This run uses the ASAP7 PDK with modified .lib files. The gates' delay, capacitance and power values were changed, so the results differ from those of the original ASAP7. The other PDK files (.lef, .gds, wire RC) are unchanged.

## config.mk

```make
export PLATFORM = asap7
export DESIGN_NAME = pool_window_gen
export DESIGN_NICKNAME = d
export VERILOG_FILES = /design/src/rtl/pool_pkg.sv /design/src/rtl/pool_line_buffer.sv /design/src/rtl/pool_window_gen.sv
export SDC_FILE = /design/constraint.sdc
export NUM_CORES = 1
export LEC_CHECK = 0
export ABC_AREA = 1
export BUFFER_PORTS_ARGS = -buffer_cell BUFx2_ASAP7_75t_R
export CORE_MARGIN = 1.2
export CORE_UTILIZATION = 25
export CORNER = WC
export CTS_CLUSTER_DIAMETER = 10
export DETAILED_ROUTE_END_ITERATION = 12
export MAX_ROUTING_LAYER = M5
export SLEW_MARGIN = 15
export SYNTH_ARGS = -nofsm -noshare
export SYNTH_HDL_FRONTEND = slang
export SYNTH_SLANG_ARGS = --single-unit
export WC_NLDM_LIB_FILES = /design/modified/asap7sc7p5t_AO_RVT_SS_nldm_211120.lib /design/modified/asap7sc7p5t_INVBUF_RVT_SS_nldm_220122.lib /design/modified/asap7sc7p5t_OA_RVT_SS_nldm_211120.lib /design/modified/asap7sc7p5t_SIMPLE_RVT_SS_nldm_211120.lib /design/modified/asap7sc7p5t_SEQ_RVT_SS_nldm_220123.lib
```

## constraint.sdc

```tcl
# times in ps, capacitances in fF
create_clock -name clk -period 440 [get_ports clk]
set_clock_uncertainty 20 [all_clocks]
set_input_delay 0 -clock clk [delete_from_list [all_inputs] [get_ports clk]]
set_output_delay 0 -clock clk [all_outputs]
set_load 5 [all_outputs]
```

## src/rtl/pool_pkg.sv

```systemverilog
// Shared definitions for the pooling stage: window geometry constants and the
// packed-window element index used by producers and consumers alike.
package pool_pkg;

    localparam int POOL_N        = 2;
    localparam int POOL_BIT_SIZE = 8;
    localparam int WIN_ELEMS     = POOL_N * POOL_N;
    localparam int WIN_WIDTH     = POOL_BIT_SIZE * WIN_ELEMS;

    // Element (r, c) of an n x n window sits at slot r*n+c of the packed word.
    function automatic int win_idx(input int r, input int c, input int n = POOL_N);
        return r * n + c;
    endfunction

endpackage

```

## src/rtl/pool_line_buffer.sv

```systemverilog
// One image row of pixels: single shared address, synchronous write,
// combinational read.
module pool_line_buffer #(
    parameter  int Depth = 28,
    parameter  int Width = 8,
    localparam int AddrW = $clog2(Depth)
) (
    input  logic             clk,
    input  logic             i_we,
    input  logic [AddrW-1:0] i_addr,
    input  logic [Width-1:0] i_wdata,
    output logic [Width-1:0] o_rdata
);

    logic [Width-1:0] r_mem [Depth];

    // NOTE: the storage array has no reset; every entry is rewritten before it is read.
    always_ff @(posedge clk) begin
        if (i_we) begin
            r_mem[i_addr] <= i_wdata;
        end
    end

    assign o_rdata = r_mem[i_addr];

endmodule

```

## src/rtl/pool_window_gen.sv

```systemverilog
// Assembles non-overlapping NxN windows (stride N) from a raster pixel stream
// and emits each as one packed word for the max-pooling stage.
module pool_window_gen
    import pool_pkg::*;
#(
    parameter int N           = POOL_N,
    parameter int BitSize     = POOL_BIT_SIZE,
    parameter int ImageWidth  = 28,
    parameter int ImageHeight = 28
) (
    input  logic                     clk,
    input  logic                     res_n,
    input  logic                     in_valid,
    input  logic [BitSize-1:0]       in_data,
    output logic                     out_valid,
    output logic [BitSize*N*N-1:0]   out_data,
    output logic                     out_last
);

    localparam int Bands = ImageHeight / N;
    localparam int CW    = $clog2(N);
    localparam int XW    = $clog2(ImageWidth);
    localparam int BW    = (Bands > 1) ? $clog2(Bands) : 1;

    if (N < 2 || N > 8) begin : g_bad_n
        $error("pool_window_gen: N must lie in 2..8");
    end
    if (ImageWidth % N != 0) begin : g_bad_width
        $error("pool_window_gen: ImageWidth must be a multiple of N");
    end
    if (ImageHeight % N != 0) begin : g_bad_height
        $error("pool_window_gen: ImageHeight must be a multiple of N");
    end

    logic [XW-1:0]              r_col_cnt;
    logic [CW-1:0]              r_col_in_win;
    logic [CW-1:0]              r_row_in_band;
    logic [BW-1:0]              r_band_cnt;
    logic [BitSize-1:0]         w_row_src [N];
    logic [BitSize-1:0]         r_stage   [N][N-1];
    logic [BitSize*N*N-1:0]     w_window;
    logic [BitSize*N*N-1:0]     r_out_data;
    logic                       r_out_valid;
    logic                       r_out_last;
    logic                       w_last_col;
    logic                       w_last_row;
    logic                       w_last_band;
    logic                       w_win_col_end;
    logic                       w_complete;
    logic                       w_frame_end;

    assign w_last_col    = (r_col_cnt == XW'(ImageWidth - 1));
    assign w_last_row    = (r_row_in_band == CW'(N - 1));
    assign w_last_band   = (r_band_cnt == BW'(Bands - 1));
    assign w_win_col_end = (r_col_in_win == CW'(N - 1));
    assign w_complete    = in_valid && w_last_row && w_win_col_end;
    assign w_frame_end   = w_last_band && w_last_row && w_last_col;

    // NOTE: sequential state uses non-blocking assignments so every register samples pre-edge values.
    always_ff @(posedge clk or negedge res_n) begin
        if (!res_n) begin
            r_col_cnt     <= '0;
            r_col_in_win  <= '0;
            r_row_in_band <= '0;
            r_band_cnt    <= '0;
        end else if (in_valid) begin
            r_col_in_win <= w_win_col_end ? '0 : r_col_in_win + 1'b1;
            if (w_last_col) begin
                r_col_cnt <= '0;
                if (w_last_row) begin
                    r_row_in_band <= '0;
                    r_band_cnt    <= w_last_band ? '0 : r_band_cnt + 1'b1;
                end else begin
                    r_row_in_band <= r_row_in_band + 1'b1;
                end
            end else begin
                r_col_cnt <= r_col_cnt + 1'b1;
            end
        end
    end

    // Rows 0..N-2 of a band live in line buffers; row N-1 streams straight from the input.
    for (genvar g = 0; g < N - 1; g++) begin : g_line
        logic w_we;
        assign w_we = in_valid && (r_row_in_band == CW'(g));

        pool_line_buffer #(
            .Depth (ImageWidth),
            .Width (BitSize)
        ) u_line_buffer (
            .clk     (clk),
            .i_we    (w_we),
            .i_addr  (r_col_cnt),
            .i_wdata (in_data),
            .o_rdata (w_row_src[g])
        );
    end
    assign w_row_src[N-1] = in_data;

    // During the last row of a band, the first N-1 columns of every window row are staged here.
    always_ff @(posedge clk) begin
        if (in_valid && w_last_row) begin
            for (int r = 0; r < N; r++) begin
                for (int c = 0; c < N - 1; c++) begin
                    if (r_col_in_win == CW'(c)) begin
                        r_stage[r][c] <= w_row_src[r];
                    end
                end
            end
        end
    end

    // NOTE: default assigned first so no path leaves w_window unassigned (no latch).
    always_comb begin
        w_window = '0;
        for (int r = 0; r < N; r++) begin
            for (int c = 0; c < N - 1; c++) begin
                w_window[win_idx(r, c, N)*BitSize +: BitSize] = r_stage[r][c];
            end
            w_window[win_idx(r, N - 1, N)*BitSize +: BitSize] = w_row_src[r];
        end
    end

    always_ff @(posedge clk or negedge res_n) begin
        if (!res_n) begin
            r_out_valid <= 1'b0;
            r_out_last  <= 1'b0;
            r_out_data  <= '0;
        end else begin
            r_out_valid <= w_complete;
            r_out_last  <= w_complete && w_frame_end;
            if (w_complete) begin
                r_out_data <= w_window;
            end
        end
    end

    assign out_valid = r_out_valid;
    assign out_last  = r_out_last;
    assign out_data  = r_out_data;

endmodule

```

## asap7_excerpts/config.mk

```make
# Some lines of asap7/config.mk
# A value set with ?= is a default, which the design's own settings replace.
export DONT_USE_CELLS          = *x1p*_ASAP7* *xp*_ASAP7*
export DONT_USE_CELLS          += SDF* ICG*
export MIN_ROUTING_LAYER       ?= M2
export MIN_CLK_ROUTING_LAYER   ?= M4
export MAX_ROUTING_LAYER       ?= M7
```

## asap7_excerpts/tech.lef

```lef
# Some lines of asap7/lef/asap7_tech_1x_201209.lef
LAYER M2
  TYPE ROUTING ;
  DIRECTION HORIZONTAL ;
  WIDTH 0.018 ;
  PITCH 0.045 0.036 ;
END M2
LAYER M3
  TYPE ROUTING ;
  DIRECTION VERTICAL ;
  PITCH 0.036 ;
  WIDTH 0.018 ;
END M3
LAYER M4
  TYPE ROUTING ;
  DIRECTION HORIZONTAL ;
  PITCH 0.048 ;
  WIDTH 0.024 ;
END M4
LAYER M5
  TYPE ROUTING ;
  DIRECTION VERTICAL ;
  PITCH 0.048 ;
  WIDTH 0.024 ;
END M5
LAYER M6
  TYPE ROUTING ;
  DIRECTION HORIZONTAL ;
  PITCH 0.064 ;
  WIDTH 0.032 ;
END M6
LAYER M7
  TYPE ROUTING ;
  DIRECTION VERTICAL ;
  PITCH 0.064 ;
  WIDTH 0.032 ;
  TYPE ROUTING ;
  DIRECTION VERTICAL ;
END M7
# Some lines of asap7/lef/asap7sc7p5t_28_R_1x_220121a.lef
SITE asap7sc7p5t
  CLASS CORE ;
  SIZE 0.054 BY 0.270 ;
END asap7sc7p5t
```

## asap7_excerpts/setRC.tcl

```tcl
# Some lines of asap7/setRC.tcl
# kohm/um and fF/um, for estimates until the routed wires are extracted.
set_layer_rc -layer M2 -resistance 4.62311E-02 -capacitance 1.84542E-01
set_layer_rc -layer M3 -resistance 3.63251E-02 -capacitance 1.53955E-01
set_layer_rc -layer M4 -resistance 2.03083E-02 -capacitance 1.89434E-01
set_layer_rc -layer M5 -resistance 1.93005E-02 -capacitance 1.71593E-01
set_layer_rc -layer M6 -resistance 1.18619E-02 -capacitance 1.76146E-01
set_layer_rc -layer M7 -resistance 1.25311E-02 -capacitance 1.47030E-01
set_wire_rc -signal -resistance 3.23151E-02 -capacitance 1.73323E-01
set_wire_rc -clock -resistance 5.13971E-02 -capacitance 1.44549E-01
```

## asap7_excerpts/modified/cells.lib

```liberty
/* Modified .lib (not the original ASAP7 values) */
/* An excerpt, not the whole library; the values are the modified ones that the flow read. It holds,
   for a selection of cell families, the type with the most instances after synthesis (run 1). It
   also covers part of the worst setup path after layout (run 1). Delay tables are given for some
   arcs of that path, cut to the rows and columns near its slews and loads. Where several tables fit
   an arc's edges, the slowest sets its delay; tables that set no delay on this path are left out.
   The other tables are samples, cut to their first index points. Units and nominal conditions, the
   same in each file, are given once. Other cells, attributes and tables are omitted. */
/* /design/modified/asap7sc7p5t_AO_RVT_SS_nldm_211120.lib (modified) */
library (asap7sc7p5t_AO_RVT_SS_nldm_211120) {
  delay_model : table_lookup;
  capacitive_load_unit (1,ff);
  leakage_power_unit : "1pW";
  time_unit : "1ps";
  voltage_unit : "1V";
  input_threshold_pct_fall : 50;
  input_threshold_pct_rise : 50;
  nom_voltage : 0.63;
  output_threshold_pct_fall : 50;
  output_threshold_pct_rise : 50;
  slew_lower_threshold_pct_fall : 10;
  slew_lower_threshold_pct_rise : 10;
  slew_upper_threshold_pct_fall : 90;
  slew_upper_threshold_pct_rise : 90;
  lu_table_template (delay_template_7x7_x1) {
    variable_1 : input_net_transition;
    variable_2 : total_output_net_capacitance;
  }
  power_lut_template (power_template_7x7_x1) {
    variable_1 : input_transition_time;
    variable_2 : total_output_net_capacitance;
  }
  cell (AO21x1_ASAP7_75t_R) {
    area : 0.08748;
    leakage_power () {
      value : 1595.57;
    }
    pin (Y) {
      direction : output;
      function : "(A1 * A2) + (B)";
      max_capacitance : 46.08;
      timing () {
        related_pin : "B";
        timing_sense : positive_unate;
        timing_type : combinational;
        when : "(!A1 * A2)";
        cell_fall (delay_template_7x7_x1) {
          index_1 ("10, 20");
          index_2 ("0.72, 1.44, 2.88");
          values ( \
            "31.5798, 36.0628, 43.7584", \
            "33.8537, 38.3478, 46.0436" \
          );
        }
      }
      internal_power () {
        related_pin : "B";
        when : "(!A1 * !A2)";
        rise_power (power_template_7x7_x1) {
          index_1 ("5, 10, 20");
          index_2 ("0.72, 1.44, 2.88");
          values ( \
            "0.106512, 0.110006, 0.112676", \
            "0.103427, 0.107056, 0.109979", \
            "0.097754, 0.100965, 0.104601" \
          );
        }
      }
    }
    pin (A1) {
      direction : input;
      capacitance : 0.576247;
    }
    pin (A2) {
      direction : input;
      capacitance : 0.591642;
    }
    pin (B) {
      direction : input;
      capacitance : 0.592638;
    }
  }
}
/* /design/modified/asap7sc7p5t_INVBUF_RVT_SS_nldm_220122.lib (modified) */
library (asap7sc7p5t_INVBUF_RVT_SS_nldm_211120) {
  lu_table_template (delay_template_7x7_x1) {
    variable_1 : input_net_transition;
    variable_2 : total_output_net_capacitance;
  }
  cell (BUFx2_ASAP7_75t_R) {
    area : 0.0729;
    leakage_power () {
      value : 942.95;
    }
    pin (Y) {
      direction : output;
      function : "A";
      max_capacitance : 92.16;
    }
    pin (A) {
      direction : input;
      capacitance : 0.704035;
    }
  }
  cell (BUFx6f_ASAP7_75t_R) {
    area : 0.1458;
    pin (Y) {
      direction : output;
      function : "A";
      max_capacitance : 184.32;
      timing () {
        related_pin : "A";
        timing_sense : positive_unate;
        timing_type : combinational;
        cell_rise (delay_template_7x7_x1) {
          index_1 ("40, 80, 160");
          index_2 ("2.88, 5.76, 11.52, 23.04, 46.08");
          values ( \
            "37.908, 42.2375, 50.0786, 64.8037, 93.765", \
            "48.6773, 53.2324, 61.1849, 75.9677, 104.989", \
            "63.8601, 68.7861, 76.9797, 91.8094, 120.771" \
          );
        }
      }
    }
    pin (A) {
      direction : input;
      capacitance : 1.55574;
    }
  }
  cell (INVx1_ASAP7_75t_R) {
    area : 0.04374;
    leakage_power () {
      value : 565.726;
    }
    pin (Y) {
      direction : output;
      function : "!A";
      max_capacitance : 46.08;
    }
    pin (A) {
      direction : input;
      capacitance : 0.682944;
    }
  }
  cell (INVx4_ASAP7_75t_R) {
    area : 0.08748;
    pin (Y) {
      direction : output;
      function : "!A";
      max_capacitance : 184.32;
      timing () {
        related_pin : "A";
        timing_sense : negative_unate;
        timing_type : combinational;
        cell_rise (delay_template_7x7_x1) {
          index_1 ("40, 80");
          index_2 ("11.52, 23.04");
          values ( \
            "31.2344, 47.1461", \
            "42.3393, 60.2997" \
          );
        }
      }
    }
    pin (A) {
      direction : input;
      capacitance : 2.56171;
    }
  }
}
/* /design/modified/asap7sc7p5t_OA_RVT_SS_nldm_211120.lib (modified) */
library (asap7sc7p5t_OA_RVT_SS_nldm_211120) {
  lu_table_template (delay_template_7x7_x1) {
    variable_1 : input_net_transition;
    variable_2 : total_output_net_capacitance;
  }
  cell (OA21x2_ASAP7_75t_R) {
    area : 0.10206;
    leakage_power () {
      value : 1247.84;
    }
    pin (Y) {
      direction : output;
      function : "(A1 * B) + (A2 * B)";
      max_capacitance : 92.16;
      timing () {
        related_pin : "A1";
        timing_sense : positive_unate;
        timing_type : combinational;
        cell_rise (delay_template_7x7_x1) {
          index_1 ("5, 10, 20");
          index_2 ("1.44, 2.88, 5.76");
          values ( \
            "38.6525, 46.0794, 59.042", \
            "40.6124, 48.0494, 61.0163", \
            "45.0313, 52.4329, 65.4097" \
          );
        }
      }
    }
    pin (A1) {
      direction : input;
      capacitance : 0.502745;
    }
    pin (A2) {
      direction : input;
      capacitance : 0.532066;
    }
    pin (B) {
      direction : input;
      capacitance : 0.520976;
    }
  }
}
/* /design/modified/asap7sc7p5t_SIMPLE_RVT_SS_nldm_211120.lib (modified) */
library (asap7sc7p5t_SIMPLE_RVT_SS_nldm_211120) {
  lu_table_template (delay_template_7x7_x1) {
    variable_1 : input_net_transition;
    variable_2 : total_output_net_capacitance;
  }
  power_lut_template (power_template_7x7_x1) {
    variable_1 : input_transition_time;
    variable_2 : total_output_net_capacitance;
  }
  cell (AND2x2_ASAP7_75t_R) {
    area : 0.08748;
    leakage_power () {
      value : 1242.15;
    }
    pin (Y) {
      direction : output;
      function : "(A * B)";
      max_capacitance : 92.16;
    }
    pin (A) {
      direction : input;
      capacitance : 0.572795;
    }
    pin (B) {
      direction : input;
      capacitance : 0.627697;
    }
  }
  cell (AND2x4_ASAP7_75t_R) {
    area : 0.1458;
    pin (Y) {
      direction : output;
      function : "(A * B)";
      max_capacitance : 184.32;
      timing () {
        related_pin : "A";
        timing_sense : positive_unate;
        timing_type : combinational;
        cell_fall (delay_template_7x7_x1) {
          index_1 ("40, 80, 160");
          index_2 ("2.88, 5.76");
          values ( \
            "58.0441, 64.5631", \
            "74.6365, 81.5153", \
            "96.8803, 104.466" \
          );
        }
      }
    }
    pin (A) {
      direction : input;
      capacitance : 1.2196;
    }
    pin (B) {
      direction : input;
      capacitance : 1.17104;
    }
  }
  cell (NAND2x1_ASAP7_75t_R) {
    area : 0.08748;
    leakage_power () {
      value : 662.935;
    }
    pin (Y) {
      direction : output;
      function : "(!A) + (!B)";
      max_capacitance : 46.08;
      internal_power () {
        related_pin : "B";
        rise_power (power_template_7x7_x1) {
          index_1 ("5, 10, 20");
          index_2 ("0.72, 1.44");
          values ( \
            "0.227606, 0.234725", \
            "0.218258, 0.227172", \
            "0.210999, 0.215808" \
          );
        }
      }
    }
    pin (A) {
      direction : input;
      capacitance : 0.971144;
    }
    pin (B) {
      direction : input;
      capacitance : 0.970666;
    }
  }
  cell (NAND2x2_ASAP7_75t_R) {
    area : 0.1458;
    pin (Y) {
      direction : output;
      function : "(!A) + (!B)";
      max_capacitance : 92.16;
      timing () {
        related_pin : "B";
        timing_sense : negative_unate;
        timing_type : combinational;
        cell_fall (delay_template_7x7_x1) {
          index_1 ("5, 10, 20, 40, 80");
          index_2 ("1.44, 2.88, 5.76, 11.52, 23.04");
          values ( \
            "7.46597, 10.1486, 15.2764, 25.5415, 46.0325", \
            "8.84998, 11.5167, 16.7007, 26.9676, 47.4477", \
            "11.2156, 14.1739, 19.3601, 29.5817, 50.1104", \
            "14.411, 18.5179, 24.9022, 35.3401, 55.6356", \
            "18.458, 24.1363, 32.8703, 46.0395, 66.9322" \
          );
        }
      }
    }
    pin (A) {
      direction : input;
      capacitance : 1.88078;
    }
    pin (B) {
      direction : input;
      capacitance : 2.0065;
    }
  }
  cell (NOR2x1_ASAP7_75t_R) {
    area : 0.08748;
    leakage_power () {
      value : 757.417;
    }
    pin (Y) {
      direction : output;
      function : "(!A * !B)";
      max_capacitance : 46.08;
      timing () {
        related_pin : "A";
        timing_sense : negative_unate;
        timing_type : combinational;
        cell_rise (delay_template_7x7_x1) {
          index_1 ("5, 10");
          index_2 ("0.72, 1.44, 2.88");
          values ( \
            "21.8932, 29.1938, 43.6358", \
            "24.4556, 31.8104, 46.3117" \
          );
        }
      }
    }
    pin (A) {
      direction : input;
      capacitance : 0.921401;
    }
    pin (B) {
      direction : input;
      capacitance : 0.936541;
    }
  }
  cell (OR3x1_ASAP7_75t_R) {
    area : 0.08748;
    leakage_power () {
      value : 817.183;
    }
    pin (Y) {
      direction : output;
      function : "(A) + (B) + (C)";
      max_capacitance : 46.08;
    }
    pin (A) {
      direction : input;
      capacitance : 0.691966;
    }
    pin (B) {
      direction : input;
      capacitance : 0.643738;
    }
    pin (C) {
      direction : input;
      capacitance : 0.644394;
    }
  }
  cell (OR3x2_ASAP7_75t_R) {
    area : 0.10206;
    pin (Y) {
      direction : output;
      function : "(A) + (B) + (C)";
      max_capacitance : 92.16;
      timing () {
        related_pin : "A";
        timing_sense : positive_unate;
        timing_type : combinational;
        cell_fall (delay_template_7x7_x1) {
          index_1 ("10, 20, 40");
          index_2 ("2.88, 5.76, 11.52");
          values ( \
            "51.9536, 60.9777, 75.8666", \
            "53.8483, 62.8765, 77.7594", \
            "58.441, 67.4616, 82.3589" \
          );
        }
      }
    }
    pin (A) {
      direction : input;
      capacitance : 0.692672;
    }
    pin (B) {
      direction : input;
      capacitance : 0.641038;
    }
    pin (C) {
      direction : input;
      capacitance : 0.678253;
    }
  }
  cell (TIEHIx1_ASAP7_75t_R) {
    area : 0.04374;
    leakage_power () {
      value : 0.767394;
    }
    pin (H) {
      direction : output;
      function : "1";
    }
  }
  cell (XNOR2x2_ASAP7_75t_R) {
    area : 0.16038;
    leakage_power () {
      value : 2328.77;
    }
    pin (Y) {
      direction : output;
      function : "(A * B) + (!A * !B)";
      max_capacitance : 92.16;
      timing () {
        related_pin : "A";
        timing_sense : positive_unate;
        timing_type : combinational;
        when : "B";
        cell_rise (delay_template_7x7_x1) {
          index_1 ("5, 10, 20");
          index_2 ("1.44, 2.88, 5.76");
          values ( \
            "26.7475, 31.6838, 40.2128", \
            "27.8575, 32.7955, 41.3254", \
            "30.0453, 34.9743, 43.5068" \
          );
        }
      }
    }
    pin (A) {
      direction : input;
      capacitance : 1.26307;
    }
    pin (B) {
      direction : input;
      capacitance : 1.20231;
    }
  }
}
/* /design/modified/asap7sc7p5t_SEQ_RVT_SS_nldm_220123.lib (modified) */
library (asap7sc7p5t_SEQ_RVT_SS_nldm_220123) {
  lu_table_template (delay_template_7x7) {
    variable_1 : input_net_transition;
    variable_2 : total_output_net_capacitance;
  }
  power_lut_template (passive_power_template_7x1) {
    variable_1 : input_transition_time;
  }
  cell (DFFASRHQNx1_ASAP7_75t_R) {
    area : 0.37908;
    pin (QN) {
      direction : output;
      function : "IQN";
      max_capacitance : 46.08;
      timing () {
        related_pin : "CLK";
        timing_sense : non_unate;
        timing_type : rising_edge;
        cell_rise (delay_template_7x7) {
          index_1 ("20, 40, 80");
          index_2 ("0.72, 1.44, 2.88, 5.76");
          values ( \
            "93.1171, 102.493, 117.996, 143.657", \
            "101.101, 110.454, 125.953, 151.623", \
            "113.635, 122.988, 138.49, 164.16" \
          );
        }
      }
    }
    pin (CLK) {
      direction : input;
      capacitance : 0.429642;
    }
    pin (D) {
      direction : input;
      capacitance : 0.522533;
    }
    pin (RESETN) {
      direction : input;
      capacitance : 0.696985;
    }
    pin (SETN) {
      direction : input;
      capacitance : 1.01615;
    }
    ff (IQN,IQNN) {
      clear : "!SETN";
      clocked_on : "CLK";
      next_state : "!D";
      preset : "!RESETN";
    }
  }
  cell (DFFHQNx1_ASAP7_75t_R) {
    area : 0.2916;
    leakage_power () {
      value : 2738.97;
    }
    pin (QN) {
      direction : output;
      function : "IQN";
      max_capacitance : 46.08;
    }
    pin (CLK) {
      direction : input;
      capacitance : 0.442172;
      internal_power () {
        when : "(!D * !QN)";
        fall_power (passive_power_template_7x1) {
          index_1 ("5, 10");
          values ( \
            "0.370068, 0.368343" \
          );
        }
      }
    }
    pin (D) {
      direction : input;
      capacitance : 0.519479;
    }
    ff (IQN,IQNN) {
      clocked_on : "CLK";
      next_state : "!D";
    }
  }
}
```

The following results are with the modified .lib, not the original.
* Use of the excerpt's cells after synthesis (run 1)
Instances and area:
- NAND2x1 | count 425, total area 37.179 um^2
- INVx1 | count 318, total area 13.909 um^2
- AO21x1 | count 265, total area 23.182 um^2
- AND2x2 | count 260, total area 22.745 um^2
- DFFHQNx1 | count 240, total area 69.984 um^2
- DFFASRHQNx1 | count 45, total area 17.059 um^2
- BUFx2 | count 42, total area 3.062 um^2
- NAND2x2 | count 29, total area 4.228 um^2
- OR3x1 | count 20, total area 1.750 um^2
- OA21x2 | count 9, total area 0.919 um^2
- BUFx6f | count 4, total area 0.583 um^2
- NOR2x1 | count 4, total area 0.350 um^2
- XNOR2x2 | count 2, total area 0.321 um^2
- OR3x2 | count 1, total area 0.102 um^2
- TIEHIx1 | count 1, total area 0.044 um^2
- other types (11) | count 149, total area 18.371 um^2
- all cells | count 1814, total area 213.787 um^2

* Slew, load and delay along the final worst setup path (run 1)
Extracted parasitics: loads include the wires, and delays are computed at the effective capacitance, not at the whole load.
Start of the path: path kind register -> register, launch clock arrival 159.9 ps
Arcs:
- DFFASRHQNx1 | arc CLK->QN, edge in and out rise->rise, wire delay to the input 0.0 ps, input transition 32.1 ps, fanout 2, output load 2.48 fF, arc delay 118.5 ps, arrival at the output 278.4 ps
- BUFx6f | arc A->Y, edge in and out rise->rise, wire delay to the input 0.2 ps, input transition 65.7 ps, fanout 7, output load 19.63 fF, arc delay 66.6 ps, arrival at the output 345.2 ps
- BUFx6f | arc A->Y, edge in and out rise->rise, wire delay to the input 0.8 ps, input transition 65.1 ps, fanout 2, output load 3.07 fF, arc delay 44.9 ps, arrival at the output 390.9 ps
- NAND2x2 | arc B->Y, edge in and out rise->fall, wire delay to the input 0.3 ps, input transition 18.2 ps, fanout 2, output load 2.21 fF, arc delay 12.3 ps, arrival at the output 403.5 ps
- OR3x2 | arc A->Y, edge in and out fall->fall, wire delay to the input 0.1 ps, input transition 18.2 ps, fanout 3, output load 9.54 fF, arc delay 72.0 ps, arrival at the output 475.6 ps
- INVx4 | arc A->Y, edge in and out fall->rise, wire delay to the input 0.7 ps, input transition 59.5 ps, fanout 5, output load 13.82 fF, arc delay 38.9 ps, arrival at the output 515.3 ps
- NAND2x2 | arc B->Y, edge in and out rise->fall, wire delay to the input 1.5 ps, input transition 55.6 ps, fanout 5, output load 7.36 fF, arc delay 30.8 ps, arrival at the output 547.6 ps
- AND2x4 | arc A->Y, edge in and out fall->fall, wire delay to the input 0.5 ps, input transition 40.2 ps, fanout 1, output load 0.93 fF, arc delay 53.7 ps, arrival at the output 601.8 ps
- AO21x1 | arc B->Y, edge in and out fall->fall, wire delay to the input 0.1 ps, input transition 15.0 ps, fanout 1, output load 0.65 fF, arc delay 32.3 ps, arrival at the output 634.2 ps
At the end point: data arrival time 634.3 ps, data required time 562.9 ps, setup slack -71.3 ps

The following results are with the modified .lib, not the original.
==> flow_metrics.py, run 1 <==
metrics = {
    "status": {
        "status": "complete, but fails checks",
        "violations": "negative setup slack",
    },
    "final_layout": {
        "fin_nets": 2006,
        "antenna_cells": 0,
        "layout-drive-gt1-share": 0.291,
        "fillers": 3734,
        "syn2layout_area_growth_pct": 17.4,
        "final_area_um2": 251,
    },
    "placed_design": {
        "dpl_cell_area_um2": 229,
        "gp_congestion": 0.614,
        "dp_hpwl_um": 3290,
        "io_buffer_count": 44,
    },
    "synthesis": {
        "synth_flop_cell": "DFFHQNx1",
        "synthArstFlopShare": 0.158,
        "yosysMostFrequentCell": "NAND2x1",
        "ys_types": 26,
        "synth_seq_cells": 285,
        "ys_top_cells_by_count": "425 x NAND2x1, 318 x INVx1, 265 x AO21x1, 260 x AND2x2, 240 x DFFHQNx1",
        "avgSynthCellArea_um2": 0.118,
        "syn_inst": 1814,
        "netlist_area_um2": 214,
        "synth_top_area_cell": "DFFHQNx1",
        "synth.top_cell.area_share": 0.327,
        "ys_seq_area_frac": 0.407,
        "synth_area_leaders": "DFFHQNx1 33%, NAND2x1 17%, AO21x1 11%",
        "yosysWarningCount": 3,
    },
    "drt": {
        "drt_iter0_markers": 251,
        "vias_per_cell": 6.44,
        "avgRoutedWirePerCell_um": 2.18,
        "vias": 14636,
        "drc": 0,
        "routed_wl_um": 4960,
        "dr.pass1.iters": 4,
        "postRouteAntennaNets": 0,
    },
    "worst_setup_path": {
        "required_ps": 563,
        "arrival_ps": 634,
        "crit_fanout": 7,
        "start_kind": "flip-flop",
        "crit_type": "flip-flop to flip-flop",
        "cp-end-kind": "flip-flop",
    },
    "grt": {
        "grt_max_degree": 33,
        "overflow": 0,
        "grtUsagem3": 0.117,
        "grt_pass1_vias": 13291,
        "m4_usage": 0.0117,
        "grt_pass1_wl_um": 7430,
        "gr-usage-m2": 0.145,
        "grt_util_all_layers": 0.0755,
        "top_usage_layer": "M2",
    },
    "timing": {
        "fin_crit_sh": 1.16,
        "setup_viol": 248,
        "worst_hold_slack_ps": 4.20,
        "relSlewSlack": 0.451,
        "tightest_slew_ps": 176,
        "setup_tns_ps": -11904,
        "final-hold-violation-count": 0,
        "slew_violations": 0,
        "fmax_ghz": 1.96,
        "fin_crit_ps": 511,
        "setup_ws_ps": -71.3,
        "rsz0062_at_grt": "yes",
    },
    "clock_network": {
        "clock_path_buffers": 3,
        "cts_tree": "built",
        "cts.sinks": 285,
        "cts_buffers": 16,
        "clk_pin_slew_ps": 34,
        "clk_latency_ps": 160,
        "cts.htree.levels": 1,
        "cts-root-buf": "BUFx8",
    },
    "min_path": {
        "hp-class": "primary input to flip-flop",
    },
    "pwr": {
        "power_mw": 3.50,
        "ir_drop_mv": 5.62,
        "pwr_density_cell_nw_per_um2": 13900,
        "p_leak_nw": 2200,
    },
    "floorplan": {
        "io_pins": 45,
        "start_util": 0.254,
        "die_h_um": 31.6,
        "core_area_um2": 842,
        "die_x_um": 31.6,
        "num_rows": 107,
        "die-area_um2": 1000,
    },
    "run": {
        "cap_violations": 0,
    },
}
## flip-flops by register name, summed over array words and instances (netlist names)
register                    count
g_line.u_line_buffer.r_mem    224
out_data                       32
out_last                        1
out_valid                       1
r_band_cnt                      4
r_col_cnt                       5
r_col_in_win                    1
r_row_in_band                   1
r_stage                        16
## final cells by class
class                           instances  area [µm²]  area share
Clock buffer                           20        5.64      0.0225
Clock inverter                          8        1.21     0.00482
Inverter                              339        16.3      0.0648
Multi-Input combinational cell       1145         115       0.458
Sequential cell                       285        87.0       0.347
Tap cell                              268        7.81      0.0311
Tie cell                               45        1.97     0.00784
Timing Repair Buffer                  152        15.2      0.0604
Timing Repair inverter                 11       0.933     0.00372
## logic make-up after synthesis
kind of cell           after synthesis  synth area share
AO/OA/AOI/OAI                      327             0.144
other                                1          0.000205
flip-flops                         285             0.407
AND/OR/NAND/NOR                    788             0.347
XOR/XNOR                             4           0.00300
buffers and inverters              409            0.0985
## power by group
| part | internal, mW | switching (mW) | leakage [nW] |
|---|---|---|---|
| Sequential | 0.838 | 0.0903 | 669 |
| Combinational | 0.991 | 1.02 | 1460 |
| Clock | 0.320 | 0.234 | 72.4 |
## stage by stage
step,worst slack [ps],utilization,instances
detailed placement,-72.9,0.271,2159
CTS,-60.8,0.292,2267
finish,-71.3,0.298,2273
global placement,-70.5,0.271,2159
global route,-81.2,0.298,2273
floorplan,-36.1,-,1858
## layout by cell type (no fill, tap or decap), drive strengths merged, types with 9 or more instances in the layout
master       n
AND2       260
AO21       265
AOI21       30
AOI22       19
BUF        172
DFFASRHQN   45
DFFHQN     240
INV        356
NAND2      480
NAND3       48
OA21         9
OR3         21
TIEHI       45
## final timing paths
path | startpoint | end | slack, ps | cells past startpoint
worst max-delay path | r_col_cnt[0] | g_line[0].u_line_buffer.r_mem[26][4] | -71 | 8
worst min-delay path | in_data[2] | g_line[0].u_line_buffer.r_mem[4][2] | 4 | 5
worst max register to register | r_col_cnt[0] | g_line[0].u_line_buffer.r_mem[26][4] | -71 | 8
worst min register to register | r_stage[1][1] | out_data[17] | 72 | 2
max in group asynchronous | res_n | r_col_cnt[1] | 299 | 8
min in group asynchronous | res_n | out_valid | 23 | 8
## per-layer routing
| metal | share of wire | routed length (µm) | up-vias |
|---|---|---|---|
| M1 | - | - | 5802 |
| M2 | 0.43 | 2120 | 8130 |
| M3 | 0.48 | 2370 | 649 |
| M4 | 0.081 | 402 | 55 |
| M5 | 0.014 | 67 | 0 |
| M6 | 0 | 0 | 0 |
| M7 | 0 | 0 | - |
## timing repair
item	in CTS	in global routing
hold buffers	42	0
cloned	35	4
pin swaps	69	60
setup endpoints to repair	250	250
setup buffers	3	2
endpoints found under the hold margin	299	0
gates resized for setup	101	87
## critical path: stages, from the launching register on
cell and delay, ps:
DFFASRHQNx1 118, BUFx6f 67, BUFx6f 45, NAND2x2 12, OR3x2 72, INVx4 39
NAND2x2 31, AND2x4 54, AO21x1 32
Power figures use the tool's default switching activity.
==> run 2: changes to the inputs <==
--- a/config.mk
+++ b/config.mk
@@ -13,6 +13,9 @@
 export CTS_CLUSTER_DIAMETER = 10
 export DETAILED_ROUTE_END_ITERATION = 12
 export MAX_ROUTING_LAYER = M5
+export PLACE_DENSITY = 0.42
+export SETUP_SLACK_MARGIN = 2.0
+export SKIP_CTS_REPAIR_TIMING = 1
 export SLEW_MARGIN = 15
 export SYNTH_ARGS = -nofsm -noshare
 export SYNTH_HDL_FRONTEND = slang
The following results are with the modified .lib, not the original.
==> run 2 against run 1 <==
Effect of this change:
- the flow finishes with violations (negative hold slack, negative setup slack)
- critical path type unchanged
- largest power group unchanged
- worst hold slack lost 7.7 ps
- largest cell class unchanged
- combinational power is essentially flat
- setup slack lost 5.0 ps
- highest routed layer unchanged
- clock power grew 26%
- final area grew 1.5%
- fmax shrank 0.97%
==> flow_metrics.py, run 2 (synthesis gave the netlist of run 1 again) <==
metrics = {
    "grt": {
        "grt_pass1_vias": 12644,
        "grt_util_all_layers": 0.0812,
        "grt_pass1_wl_um": 7750,
        "grt_max_degree": 46,
        "overflow": 0,
    },
    "drt": {
        "route.m4.wl_um": 234,
        "m2_length_um": 2670,
        "dr.pass1.iters": 4,
        "wl_m3_um": 2650,
        "drc": 0,
        "routed_wl_um": 5620,
        "avgRoutedWirePerCell_um": 2.46,
        "vias_per_cell": 6.30,
        "vias": 14359,
        "postRouteAntennaNets": 0,
        "drt_iter0_markers": 250,
    },
    "worst_setup_path": {
        "crit_type": "flip-flop to flip-flop",
        "arrival_ps": 617,
        "cpMostUsedCell": "NAND2x1",
        "path_delay_family": "buffers and inverters",
        "crit_slowest_cell": "DFFASRHQNx1",
        "cp_num_buf_inv": 3,
        "required_ps": 541,
        "critPathMaxStageDelay_ps": 111,
        "start_kind": "flip-flop",
        "cp-end-kind": "flip-flop",
        "cp_cell_sequence": "BUFx5, BUFx6f, NAND2x1, NAND2x1, NAND2x1, NAND2x1, NAND2x1, NAND2x1, INVx1, NAND2x1, AOI21x1, AOI21x1",
        "crit_fanout": 14,
    },
    "clock_network": {
        "cts.htree.levels": 1,
        "clk_latency_ps": 171,
        "clk_pin_slew_ps": 27,
        "clock_path_buffers": 3,
        "cts_tree": "built",
        "cts-root-buf": "BUFx8",
        "cts_buffers": 21,
        "cts.sinks": 285,
    },
    "final_layout": {
        "largest_reg_flops": 224,
        "post-route-util": 0.303,
        "final_cell_mix": "422 x NAND2x1, 288 x INVx1, 265 x AO21x1",
        "final_area_um2": 255,
        "syn2layout_area_growth_pct": 19.2,
        "final_cells": 2281,
        "fillers": 4006,
        "top_register": "g_line.u_line_buffer.r_mem",
        "layout-drive-gt1-share": 0.293,
        "final_common_cell": "NAND2x1",
        "antenna_cells": 0,
        "fin_nets": 2010,
        "multi_input_area_um2": 114,
        "regArea_um2": 87.0,
    },
    "placed_design": {
        "gp_congestion": 0.628,
        "dpl_cell_area_um2": 230,
        "dp_hpwl_um": 3750,
        "dp_cells": 2164,
        "dp_slack_ps": -66.5,
        "io_buffer_count": 44,
    },
    "timing": {
        "relSlewSlack": 0.400,
        "fin_crit_sh": 1.17,
        "rsz0062_at_grt": "yes",
        "worst_hold_slack_ps": -3.50,
        "final-hold-violation-count": 3,
        "tightest_slew_ps": 192,
        "setup_viol": 248,
        "slew_violations": 0,
        "setup_ws_ps": -76.3,
        "fin_crit_ps": 516,
        "setup_tns_ps": -12324,
        "fmax_ghz": 1.94,
    },
    "min_path": {
        "hp-class": "primary input to flip-flop",
    },
    "floorplan": {
        "start_util": 0.254,
        "io_pins": 45,
        "die_x_um": 31.6,
        "die-area_um2": 1000,
        "core_area_um2": 842,
        "die_h_um": 31.6,
        "num_rows": 107,
    },
    "status": {
        "status": "complete, but fails checks",
        "violations": "negative hold slack, negative setup slack",
    },
    "pwr": {
        "p_leak_nw": 2250,
        "pwr_density_cell_nw_per_um2": 14400,
        "ir_drop_mv": 4.90,
        "power_mw": 3.67,
    },
    "run": {
        "cap_violations": 0,
    },
}
[run 2: cell count changes in the layout (fill, tap and decap cells not counted), moves of 7 or more]
cell and delta:
AND2x2 -9, AND2x4 +9, BUFx2 -11, BUFx3 +10, BUFx6f +9, INVx3 -7, NAND2x2 -9
[run 2: worst min-delay path, delay by kind of cell]
kind	cells	cell delay, ps
buf+inv	4	161
compound gates	1	47
[run 2: worst paths after layout]
kind / cells after the start / slack [ps] / end / from
max in group asynchronous: 8 / 313 / out_data[14] / res_n
worst max register to register: 12 / -76 / out_data[13] / r_col_cnt[0]
worst min-delay path: 5 / -3 / g_line[0].u_line_buffer.r_mem[6][3] / in_data[3]
min in group asynchronous: 8 / 13 / r_band_cnt[1] / res_n
worst min register to register: 2 / 81 / out_data[21] / r_stage[1][5]
worst max-delay path: 12 / -76 / out_data[13] / r_col_cnt[0]
[run 2: layer usage]
metal / global-route usage / share of wire / up-vias
M2: 0.162 / 0.48 / 8114
M6: - / 0 / 0
M7: - / 0 / -
M3: 0.123 / 0.47 / 393
M1: - / - / 5806
M4: 0.00971 / 0.042 / 46
M5: 0.00772 / 0.011 / 0
[run 2: area by class of cell]
| type | instances | area share |
|---|---|---|
| Timing Repair inverter | 7 | 0.00252 |
| Tap cell | 268 | 0.0307 |
| Tie cell | 45 | 0.00772 |
| Timing Repair Buffer | 163 | 0.0657 |
| Inverter | 339 | 0.0637 |
| Sequential cell | 285 | 0.341 |
| Multi-Input combinational cell | 1137 | 0.448 |
| Clock inverter | 12 | 0.0123 |
| Clock buffer | 25 | 0.0279 |
[run 2: report_power, final]
| part | total, mW | internal [mW] | leakage, nW | switching (mW) |
|---|---|---|---|---|
| clock | 0.697 | 0.410 | 103 | 0.287 |
| sequential | 0.930 | 0.838 | 669 | 0.0909 |
| combinational | 2.04 | 1.02 | 1480 | 1.03 |
==> run 3: changes to the inputs <==
--- a/config.mk
+++ b/config.mk
@@ -5,9 +5,8 @@
 export SDC_FILE = /design/constraint.sdc
 export NUM_CORES = 1
 export LEC_CHECK = 0
-export ABC_AREA = 1
 export BUFFER_PORTS_ARGS = -buffer_cell BUFx2_ASAP7_75t_R
-export CORE_MARGIN = 1.2
+export CORE_MARGIN = 1
 export CORE_UTILIZATION = 25
 export CORNER = WC
 export CTS_CLUSTER_DIAMETER = 10
The following results are with the modified .lib, not the original.
==> run 3 against run 2 <==
Effect of this change:
- the run ends with negative setup slack unresolved
- final area decreased by 11%
- count of clock-buffer cells in the layout decreased by 2
- combinational power decreased by 27%
- register-to-register slack got worse by 79 ps
- via count decreased by 6.7%
- fmax decreased by 13%
- core utilization decreased by 0.35 points
- synthesized cell count decreased by 21%
- first-iteration DRC count increased by 2.0%
- worst hold slack improved by 12 ps
- sequential power increased by 1%
- total power decreased by 17%
==> flow_metrics.py, run 3 <==
metrics = {
    "status": {
        "status": "complete, but fails checks",
        "violations": "negative setup slack",
    },
    "timing": {
        "setup_ws_ps": -155,
        "worst_hold_slack_ps": 8.07,
        "fin_crit_sh": 1.35,
        "tightest_slew_ps": 183,
        "fmax_ghz": 1.68,
        "rsz0062_at_grt": "yes",
        "setup_viol": 265,
        "slew_violations": 0,
        "fin_crit_ps": 595,
        "final-hold-violation-count": 0,
        "relSlewSlack": 0.429,
    },
    "worst_setup_path": {
        "start_kind": "flip-flop",
        "crit_fanout": 26,
        "arrival_ps": 709,
        "cp-end-kind": "flip-flop",
        "crit_type": "flip-flop to flip-flop",
        "required_ps": 554,
    },
    "clock_network": {
        "clk_latency_ps": 172,
        "clk_pin_slew_ps": 31,
        "cts_buffers": 19,
        "cts.htree.levels": 1,
        "clock_path_buffers": 3,
        "cts-root-buf": "BUFx8",
        "cts_tree": "built",
        "cts.sinks": 285,
    },
    "pwr": {
        "pwr_density_cell_nw_per_um2": 13400,
        "ir_drop_mv": 4.06,
        "p_leak_nw": 1960,
        "power_mw": 3.06,
    },
    "placed_design": {
        "dpl_cell_area_um2": 210,
        "io_buffer_count": 44,
        "gp_congestion": 0.638,
        "dp_hpwl_um": 3630,
        "dp_slack_ps": -170,
    },
    "synthesis": {
        "synthArstFlopShare": 0.158,
        "ys_types": 40,
        "ys_seq_area_frac": 0.454,
        "avgSynthCellArea_um2": 0.133,
        "synth_area_leaders": "DFFHQNx1 36%, NAND2x1 8.9%, DFFASRHQNx1 8.9%",
        "yosysMostFrequentCell": "DFFHQNx1",
        "netlist_area_um2": 192,
        "synth_top_area_cell": "DFFHQNx1",
        "yosysWarningCount": 3,
        "syn_inst": 1441,
        "ys_top_cells_by_count": "240 x DFFHQNx1, 196 x NAND2x1, 186 x AO21x1, 133 x INVx1, 131 x OA21x2",
        "synth_flop_cell": "DFFHQNx1",
        "synth.top_cell.area_share": 0.365,
        "synth_seq_cells": 285,
    },
    "final_layout": {
        "final_cell_mix": "240 x DFFHQNx1, 186 x AO21x1, 184 x NAND2x1",
        "final_common_cell": "DFFHQNx1",
        "antenna_cells": 0,
        "final_area_um2": 228,
        "top_register": "g_line.u_line_buffer.r_mem",
        "largest_reg_flops": 224,
        "fillers": 3514,
        "post-route-util": 0.299,
        "regArea_um2": 87.0,
        "layout-drive-gt1-share": 0.374,
        "multi_input_area_um2": 93.8,
        "syn2layout_area_growth_pct": 18.7,
        "fin_nets": 1657,
    },
    "drt": {
        "postRouteAntennaNets": 0,
        "wl_m3_um": 2620,
        "dr.pass1.iters": 4,
        "avgRoutedWirePerCell_um": 2.80,
        "vias_per_cell": 7.00,
        "vias": 13399,
        "route.m4.wl_um": 267,
        "drt_iter0_markers": 255,
        "m2_length_um": 2390,
        "routed_wl_um": 5360,
        "drc": 0,
    },
    "floorplan": {
        "io_pins": 45,
        "die_h_um": 29.7,
        "core_area_um2": 761,
        "start_util": 0.252,
        "die_x_um": 29.7,
        "die-area_um2": 882,
        "num_rows": 102,
    },
    "grt": {
        "grt_util_all_layers": 0.0877,
        "grt_pass1_vias": 11592,
        "grt_max_degree": 30,
        "overflow": 0,
        "grt_pass1_wl_um": 7310,
    },
    "min_path": {
        "hp-class": "primary input to flip-flop",
    },
    "run": {
        "cap_violations": 0,
    },
}
[run 3: cell types whose count changed in the layout (fill, tap and decap cells not counted), sizes merged, moves of 29 or more]
cell / before / now
NAND2: 472 / 200
NOR2: 4 / 119
OA21: 9 / 131
NAND3: 48 / 0
AOI21: 30 / 1
INV: 351 / 138
OA211: 0 / 77
AND3: 0 / 35
BUF: 188 / 268
AND2: 260 / 49
AO21: 265 / 188
[run 3: logic make-up after synthesis]
logic type | count (synthesis) | share of synthesized area
compound gates | 455 | 0.251
xor+xnor | 4 | 0.00334
buf+inv | 251 | 0.0823
flops | 285 | 0.454
other cells | 1 | 0.000228
simple gates | 445 | 0.210
[run 3: stage by stage]
stage,cells,TNS [ps]
2_1_floorplan,1485,-16140
3_3_place_gp,1808,-27803
3_5_place_dp,1808,-28242
4_1_cts,1842,-30712
5_1_grt,1915,-29408
6_report,1915,-26639
[run 3: cell type report]
class	instances	share of cell area
Tap cell	256	0.0328
Multi-Input combinational cell	915	0.412
Clock buffer	23	0.0275
Inverter	135	0.0264
Tie cell	45	0.00864
Clock inverter	11	0.0133
Timing Repair Buffer	245	0.0970
Sequential cell	285	0.382
[run 3: path summary, 6_finish.rpt]
path | slack (ps) | cells past startpoint | endpoint | start
worst max register to register | -155 | 7 | out_data[12] | r_col_cnt[1]
worst min register to register | 83 | 2 | g_line[0].u_line_buffer.r_mem[26][6] | g_line[0].u_line_buffer.r_mem[26][6]
worst max-delay path | -155 | 7 | out_data[12] | r_col_cnt[1]
max in group asynchronous | 315 | 8 | out_data[28] | res_n
worst min-delay path | 8 | 6 | out_data[25] | in_data[1]
min in group asynchronous | 17 | 8 | out_data[12] | res_n
[run 3: worst max-delay path: stages (launching register included)]
cell,delay (ps)
DFFASRHQNx1,115
BUFx10,73
NOR2x2,71
BUFx6f,58
AO32x1,38
OA211x2,59
AO221x1,60
OA31x2,61
[run 3: report_power, final]
| group | internal (mW) | switching [mW] |
|---|---|---|
| Clock | 0.363 | 0.273 |
| Sequential | 0.801 | 0.141 |
| Combinational | 0.770 | 0.707 |
[run 3: metal layers]
| layer | share of wire | track usage |
|---|---|---|
| M2 | 0.45 | 0.165 |
| M6 | 0 | - |
| M3 | 0.49 | 0.139 |
| M4 | 0.050 | 0.0123 |
| M5 | 0.014 | 0.00922 |
| M7 | 0 | - |
